<file path="src/rtl/sevenseg_pkg.sv">
`default_nettype none
// ============================================================================
// Module : sevenseg_pkg
// Brief  : Shared definitions for the seven-segment-with-dot link. Holds the
//          hex glyph constants (active-high, ordered {g,f,e,d,c,b,a}), the
//          blank glyph, a glyph-to-nibble decode function and the reader FSM
//          state encoding. The display driver's encoder uses the same
//          glyph constants, so both ends agree on the character set.
// Ports  : none (package)
// Rev    : 1.0 - initial release
// ============================================================================
package sevenseg_pkg;

  localparam logic [6:0] GLYPH_0     = 7'h3F;
  localparam logic [6:0] GLYPH_1     = 7'h06;
  localparam logic [6:0] GLYPH_2     = 7'h5B;
  localparam logic [6:0] GLYPH_3     = 7'h4F;
  localparam logic [6:0] GLYPH_4     = 7'h66;
  localparam logic [6:0] GLYPH_5     = 7'h6D;
  localparam logic [6:0] GLYPH_6     = 7'h7D;
  localparam logic [6:0] GLYPH_7     = 7'h07;
  localparam logic [6:0] GLYPH_8     = 7'h7F;
  localparam logic [6:0] GLYPH_9     = 7'h6F;
  localparam logic [6:0] GLYPH_A     = 7'h77;
  localparam logic [6:0] GLYPH_B     = 7'h7C;
  localparam logic [6:0] GLYPH_C     = 7'h39;
  localparam logic [6:0] GLYPH_D     = 7'h5E;
  localparam logic [6:0] GLYPH_E     = 7'h79;
  localparam logic [6:0] GLYPH_F     = 7'h71;
  localparam logic [6:0] GLYPH_BLANK = 7'h00;

  // Reader FSM: IDLE waits for a dp=1 (high nibble) glyph, WAIT_LO waits
  // for the dp=0 (low nibble) glyph that completes the byte.
  typedef enum logic [0:0] {
    ST_IDLE    = 1'b0,
    ST_WAIT_LO = 1'b1
  } state_t;

  // Returns {valid, nibble}. Blank and every non-hex pattern return valid=0;
  // callers that treat blank specially must test for it before decoding.
  function automatic logic [4:0] decode_glyph(input logic [6:0] glyph);
    logic [4:0] result;
    result = 5'b0_0000;
    case (glyph)
      GLYPH_0: result = {1'b1, 4'h0};
      GLYPH_1: result = {1'b1, 4'h1};
      GLYPH_2: result = {1'b1, 4'h2};
      GLYPH_3: result = {1'b1, 4'h3};
      GLYPH_4: result = {1'b1, 4'h4};
      GLYPH_5: result = {1'b1, 4'h5};
      GLYPH_6: result = {1'b1, 4'h6};
      GLYPH_7: result = {1'b1, 4'h7};
      GLYPH_8: result = {1'b1, 4'h8};
      GLYPH_9: result = {1'b1, 4'h9};
      GLYPH_A: result = {1'b1, 4'hA};
      GLYPH_B: result = {1'b1, 4'hB};
      GLYPH_C: result = {1'b1, 4'hC};
      GLYPH_D: result = {1'b1, 4'hD};
      GLYPH_E: result = {1'b1, 4'hE};
      GLYPH_F: result = {1'b1, 4'hF};
      default: result = 5'b0_0000;
    endcase
    return result;
  endfunction

endpackage : sevenseg_pkg
`default_nettype wire

</file>
<file path="src/rtl/sevenseg_sync.sv">
`default_nettype none
// ============================================================================
// Module : sevenseg_sync
// Brief  : N-stage flip-flop synchroniser for an 8-bit vector plus an enable
//          bit. All stages clear on synchronous active-low reset.
// Ports  : clk       in   clock
//          rst_n     in   synchronous reset, active-low
//          data_in   in   8-bit asynchronous vector
//          en_in     in   asynchronous enable
//          data_out  out  synchronised vector
//          en_out    out  synchronised enable
// Rev    : 1.0 - initial release
// ============================================================================
module sevenseg_sync #(
  parameter int STAGES = 2
) (
  input  logic       clk,
  input  logic       rst_n,
  input  logic [7:0] data_in,
  input  logic       en_in,
  output logic [7:0] data_out,
  output logic       en_out
);

  // Enable travels in bit 8 alongside the data so both see identical latency.
  logic [8:0] stage_q [STAGES];

  for (genvar i = 0; i < STAGES; i++) begin : g_stage
    if (i == 0) begin : g_first
      always_ff @(posedge clk) begin
        if (!rst_n) stage_q[i] <= '0;
        else        stage_q[i] <= {en_in, data_in};
      end
    end else begin : g_next
      always_ff @(posedge clk) begin
        if (!rst_n) stage_q[i] <= '0;
        else        stage_q[i] <= stage_q[i-1];
      end
    end
  end

  assign data_out = stage_q[STAGES-1][7:0];
  assign en_out   = stage_q[STAGES-1][8];

endmodule : sevenseg_sync
`default_nettype wire

</file>
<file path="src/rtl/sevenseg_dot_reader.sv">
`default_nettype none
// ============================================================================
// Module : sevenseg_dot_reader
// Brief  : Receive side of the seven-segment-with-dot link. Samples the
//          synchronised segment bus on each enabled tick, decodes hex glyphs
//          and reassembles {hi, lo} bytes (dp=1 marks hi, dp=0 marks lo),
//          presenting them on a valid/ready output.
// Ports  : aclk         in   clock
//          aresetn      in   synchronous reset, active-low
//          tick         in   single-cycle sample strobe (aclk domain)
//          en           in   asynchronous enable
//          seg_a..seg_g in   asynchronous segment inputs
//          seg_dot      in   asynchronous dp segment
//          m_data       out  reassembled byte
//          m_valid      out  byte available
//          m_ready      in   consumer accepts byte
//          err_glyph    out  1-cycle pulse, undecodable pattern sampled
//          err_timeout  out  1-cycle pulse, low nibble not seen in time
//          overflow     out  1-cycle pulse, completed byte dropped
// Rev    : 1.0 - initial release
// ============================================================================
module sevenseg_dot_reader
  import sevenseg_pkg::*;
#(
  parameter int SYNC_STAGES    = 2,
  parameter bit SEG_ACTIVE_LOW = 1'b0,
  parameter int TIMEOUT_TICKS  = 8
) (
  input  logic       aclk,
  input  logic       aresetn,
  input  logic       tick,
  input  logic       en,
  input  logic       seg_a,
  input  logic       seg_b,
  input  logic       seg_c,
  input  logic       seg_d,
  input  logic       seg_e,
  input  logic       seg_f,
  input  logic       seg_g,
  input  logic       seg_dot,
  output logic [7:0] m_data,
  output logic       m_valid,
  input  logic       m_ready,
  output logic       err_glyph,
  output logic       err_timeout,
  output logic       overflow
);

  localparam logic [7:0] TIMEOUT_LIMIT = 8'(TIMEOUT_TICKS);

  logic [7:0] seg_raw;
  logic [7:0] seg_sync;
  logic       en_sync;
  logic [6:0] glyph;
  logic       dot;
  logic [4:0] decoded;
  logic       sample;

  state_t     state, state_next;
  logic [3:0] hi_nib, hi_nib_next;
  logic [7:0] wait_cnt, wait_cnt_next;
  logic [7:0] data_next;
  logic       valid_next;
  logic       err_glyph_next;
  logic       err_timeout_next;
  logic       overflow_next;
  logic       complete;

  assign seg_raw = {seg_dot, seg_g, seg_f, seg_e, seg_d, seg_c, seg_b, seg_a};

  sevenseg_sync #(
    .STAGES(SYNC_STAGES)
  ) u_sync (
    .clk      (aclk),
    .rst_n    (aresetn),
    .data_in  (seg_raw),
    .en_in    (en),
    .data_out (seg_sync),
    .en_out   (en_sync)
  );

  // Inversion happens after the synchroniser so the flops always see the
  // raw pin levels; the dp pin shares the bus polarity.
  assign glyph   = seg_sync[6:0] ^ {7{SEG_ACTIVE_LOW}};
  assign dot     = seg_sync[7] ^ SEG_ACTIVE_LOW;
  assign decoded = decode_glyph(glyph);
  assign sample  = tick & en_sync;

  always_ff @(posedge aclk) begin
    if (!aresetn) begin
      state       <= ST_IDLE;
      hi_nib      <= 4'h0;
      wait_cnt    <= 8'd0;
      m_data      <= 8'h00;
      m_valid     <= 1'b0;
      err_glyph   <= 1'b0;
      err_timeout <= 1'b0;
      overflow    <= 1'b0;
    end else begin
      state       <= state_next;
      hi_nib      <= hi_nib_next;
      wait_cnt    <= wait_cnt_next;
      m_data      <= data_next;
      m_valid     <= valid_next;
      err_glyph   <= err_glyph_next;
      err_timeout <= err_timeout_next;
      overflow    <= overflow_next;
    end
  end

  always_comb begin
    state_next       = state;
    hi_nib_next      = hi_nib;
    wait_cnt_next    = wait_cnt;
    err_glyph_next   = 1'b0;
    err_timeout_next = 1'b0;
    complete         = 1'b0;

    if (!en_sync) begin
      // Disabled: drop any partial byte, but the output side is untouched.
      state_next    = ST_IDLE;
      wait_cnt_next = 8'd0;
    end else if (sample) begin
      if (glyph == GLYPH_BLANK) begin
        // Blanks are never errors but still consume timeout budget.
        if (state == ST_WAIT_LO) begin
          wait_cnt_next = wait_cnt + 8'd1;
          if (wait_cnt_next == TIMEOUT_LIMIT) begin
            err_timeout_next = 1'b1;
            state_next       = ST_IDLE;
            wait_cnt_next    = 8'd0;
          end
        end
      end else if (!decoded[4]) begin
        err_glyph_next = 1'b1;
        state_next     = ST_IDLE;
        wait_cnt_next  = 8'd0;
      end else if (dot) begin
        // A hi glyph always (re)starts a byte, from either state.
        hi_nib_next   = decoded[3:0];
        wait_cnt_next = 8'd0;
        state_next    = ST_WAIT_LO;
      end else if (state == ST_WAIT_LO) begin
        complete      = 1'b1;
        state_next    = ST_IDLE;
        wait_cnt_next = 8'd0;
      end
    end
  end

  // Output holding register: a completion may land in the same cycle the
  // consumer accepts, which reloads instead of letting m_valid fall.
  always_comb begin
    data_next     = m_data;
    valid_next    = m_valid;
    overflow_next = 1'b0;
    if (complete) begin
      if (!m_valid || m_ready) begin
        data_next  = {hi_nib, decoded[3:0]};
        valid_next = 1'b1;
      end else begin
        overflow_next = 1'b1;
      end
    end else if (m_valid && m_ready) begin
      valid_next = 1'b0;
    end
  end

endmodule : sevenseg_dot_reader
`default_nettype wire

</file>
<file path="config.mk">
export PLATFORM = asap7
export DESIGN_NAME = sevenseg_dot_reader
export DESIGN_NICKNAME = d
export VERILOG_FILES = /design/src/rtl/sevenseg_pkg.sv /design/src/rtl/sevenseg_sync.sv /design/src/rtl/sevenseg_dot_reader.sv
export SDC_FILE = /design/constraint.sdc
export NUM_CORES = 1
export LEC_CHECK = 0
export BUFFER_PORTS_ARGS = -buffer_cell BUFx2_ASAP7_75t_R
export CAP_MARGIN = 5
export CORE_MARGIN = 1
export CORE_UTILIZATION = 50
export CORNER = TC
export CTS_CLUSTER_SIZE = 8
export DETAILED_ROUTE_END_ITERATION = 8
export PLACE_DENSITY = 0.71
export SYNTH_ARGS = -nofsm -noshare
export SYNTH_HDL_FRONTEND = slang
export SYNTH_HIERARCHICAL = 1
export SYNTH_MINIMUM_KEEP_SIZE = 0
export SYNTH_SLANG_ARGS = --single-unit
</file>
<file path="constraint.sdc">
# times in ps, capacitances in fF
create_clock -name aclk -period 580 [get_ports aclk]
set_clock_uncertainty 20 [all_clocks]
set_input_delay 58 -clock aclk [delete_from_list [all_inputs] [get_ports aclk]]
set_output_delay 58 -clock aclk [all_outputs]
set_load 0.5 [all_outputs]
</file>
==> flow_metrics.env <==
export IMPL_async_reset_ff_frac=0
export IMPL_grt_usage=0.0618
export IMPL_finalHoldViolations=0
export IMPL_die_w_um=9.91
export IMPL_period_minus_slack_ps=404
export IMPL_via_per_inst=6.22
export IMPL_synthTopCellsByArea="DFFHQNx1, INVx1, OA211x2, AND2x4, AND3x1"
export IMPL_cts_setup_buffers=0
export IMPL_avgSynthCellArea_um2=0.124
export IMPL_root_buffer="BUFx2"
export IMPL_dr_wl_m4_um=49
export IMPL_path_clk_slew_ps=40
export IMPL_cp_max_fo=16
export IMPL_dieArea_um2=98.3
export IMPL_ff2ff_path_depth=8
export IMPL_maxCapViolCount=0
export IMPL_p_leak_nw=32.7
export IMPL_cts_path_max_buffers=2
export IMPL_wl_per_cell_um=1.38
export IMPL_port_buffer_count=24
export IMPL_netlist_top_cells_count="INVx1, DFFHQNx1, AND3x1, NAND2x1, OA211x2"
export IMPL_grt_first_pass_wirelength_um=808
export IMPL_slew_violations=0
export IMPL_fin_util=0.572
export IMPL_mappedNetlistNets=265
export IMPL_fmax_ghz=2.47
export IMPL_initial_core_util=0.507
export IMPL_rsz0062_at_grt="no"
export IMPL_status="finished, final reports clean"
export IMPL_ys_ff_latch=43
export IMPL_core_region_area_um2=61.7
export IMPL_r2r_slack_ps=176
export IMPL_power_density_mw_per_mm2=4710
export IMPL_hold_slack_ps=4.68
export IMPL_wl_m2_um=185
export IMPL_layout_drive_gt1_share=0.326
export IMPL_seq_area_frac_synth=0.400
export IMPL_wl_um=468
export IMPL_numCtsBuffers=5
export IMPL_synth_top_area_cell="DFFHQNx1"
export IMPL_synth_top_area_share=0.400
export IMPL_pre_cts_ws_ps=179
export IMPL_hold_depth=3
export IMPL_synth_main_ff_cell="DFFHQNx1"
export IMPL_cp_required_ps=603
export IMPL_drt_iter0_drc=78
export IMPL_grt_pass1_vias=1918
export IMPL_cp_arrival_ps=428
export IMPL_dp_hpwl_um=329
export IMPL_maxSlewHeadroom=0.581
export IMPL_antennaDiodeCount=0
export IMPL_endpoint_kind="flip-flop"
export IMPL_yosysUniqueCellTypes=30
export IMPL_ir_drop_mv=1.74
export IMPL_gp_congestion=0.573
export IMPL_yosysMostFrequentCell="INVx1"
export IMPL_rr_endpoint="m_data[2]$_SDFFE_PN0P_"
export IMPL_grt_remaining_overflow=0
export IMPL_crit_path_start_kind="flip-flop"
export IMPL_htree_levels=2
export IMPL_drtPass1Iterations=4
export IMPL_critical_path_class="reg2reg"
export IMPL_dr_wl_m3_um=223
export IMPL_worst_slew_pin_slew_ps=134
export IMPL_final_period_utilization=0.697
export IMPL_crit_reg2reg_launch="u_sync/stage_q[1][0]$_SDFF_PN0_"
export IMPL_yosysWarnings=33
export IMPL_die_h_um=9.91
export IMPL_whs_endpoint="overflow$_SDFF_PN0_"
export IMPL_timing_final_ws_setup_ps=176
export IMPL_hp_start="m_ready"
export IMPL_syn_inst=252
export IMPL_io_pins=25
export IMPL_clk_latency_ps=55
export IMPL_finalNetCount=294
export IMPL_cts_tree="built"
export IMPL_finalSetupViolations=0
export IMPL_grt_max_degree=37
export IMPL_drc=0
export IMPL_clkSinkCount=43
export IMPL_detail_route_antenna_nets=0
export IMPL_area_delta_synth_final_pct=12.7
export IMPL_synth_area_um2=31.3
export IMPL_via_count=2115
export IMPL_hold_class="in2reg"
export IMPL_rows=29
export IMPL_tns_ps=0
-- cells by family (layout without fill, tap and decap cells) --
group                  count (synthesis)  in the layout  synth area share
flip-flops                            43             43             0.400
buffers and inverters                 61             91             0.108
AO/OA/AOI/OAI                         43             43             0.157
AND/OR/NAND/NOR                      105            105             0.335
-- layout make-up --
class                           count  area, µm²
Fill cell                         337       26.4
Multi-Input combinational cell    148       15.4
Sequential cell                    43       12.5
Timing Repair Buffer               33       2.41
Inverter                           50       2.19
Tap cell                           58       1.69
Clock buffer                        8       1.08
-- state kept, by name (all words and copies together), names as in the netlist --
register	count
err_timeout	1
err_glyph	1
u_sync/stage_q	18
hi_nib	4
m_data	8
wait_cnt	8
state	1
overflow	1
m_valid	1
-- power by group --
group	total (mW)	switching, mW	internal (mW)
sequential	0.0886	0.000445	0.0882
combinational	0.0148	0.00820	0.00660
clock	0.0630	0.0283	0.0347
total	0.166	0.0369	0.129
-- worst max path at each step --
stage / from / to / cells past startpoint
after CTS: u_sync/stage_q[1][0]$_SDFF_PN0_ / m_data[2]$_SDFFE_PN0P_ / 8
after global routing: u_sync/stage_q[1][0]$_SDFF_PN0_ / m_data[2]$_SDFFE_PN0P_ / 8
after detailed placement: u_sync/stage_q[1][0]$_SDFF_PN0_ / m_data[2]$_SDFFE_PN0P_ / 8
after floorplan: u_sync/stage_q[1][5]$_SDFF_PN0_ / m_data[6]$_SDFFE_PN0P_ / 10
final: u_sync/stage_q[1][0]$_SDFF_PN0_ / m_data[2]$_SDFFE_PN0P_ / 8
after global placement: u_sync/stage_q[1][0]$_SDFF_PN0_ / m_data[0]$_SDFFE_PN0P_ / 8
-- per-layer routing --
metal  up-vias  share of wire  global-route usage
M1         908              -                   -
M2        1085           0.40               0.139
M3         111           0.48               0.120
M4          11           0.10              0.0256
M5           0          0.021              0.0177
M6           0              0                   0
M7           -              0                   0
-- worst max-delay path: stages, from the launching register on --
cell and delay, ps:
DFFHQNx1 57, INVx1 34, INVx1 40, AND5x1 45, OA211x2 32, NOR3x1 24
AO221x1 81, NAND2x1 26, OA211x2 30
-- through the flow --
step / instance area (µm²) / std cells / power (mW)
2_1_floorplan: 31.3 / 252 / 0.105
3_3_place_gp: 33.6 / 323 / 0.106
6_report: 35.3 / 340 / 0.166
3_5_place_dp: 33.6 / 323 / 0.106
5_1_grt: 35.3 / 340 / 0.170
4_1_cts: 35.3 / 340 / 0.168
-- placed cells by master (no fill, tap or decap), types with 3 or more instances in the layout --
cell | synthesis | routed
AND2x2 | 13 | 13
AND2x4 | 10 | 10
AND3x1 | 16 | 16
AND4x1 | 13 | 13
AND5x1 | 5 | 5
AO21x1 | 8 | 8
AO32x1 | 4 | 4
BUFx2 | 4 | 39
DFFHQNx1 | 43 | 43
INVx1 | 50 | 50
NAND2x1 | 16 | 16
NOR2x1 | 11 | 11
OA211x2 | 15 | 15
OA21x2 | 6 | 6
OR2x2 | 3 | 3
OR3x1 | 10 | 10
OR4x1 | 5 | 5
-- repair_timing --
item / 4_1_cts / 5_1_grt
setup endpoints to repair: 0 / 0
resized for setup: 0 / 0
hold buffers: 9 / 0
hold endpoints to repair: 9 / 0
No activity file was read; power rests on OpenSTA's default activity.
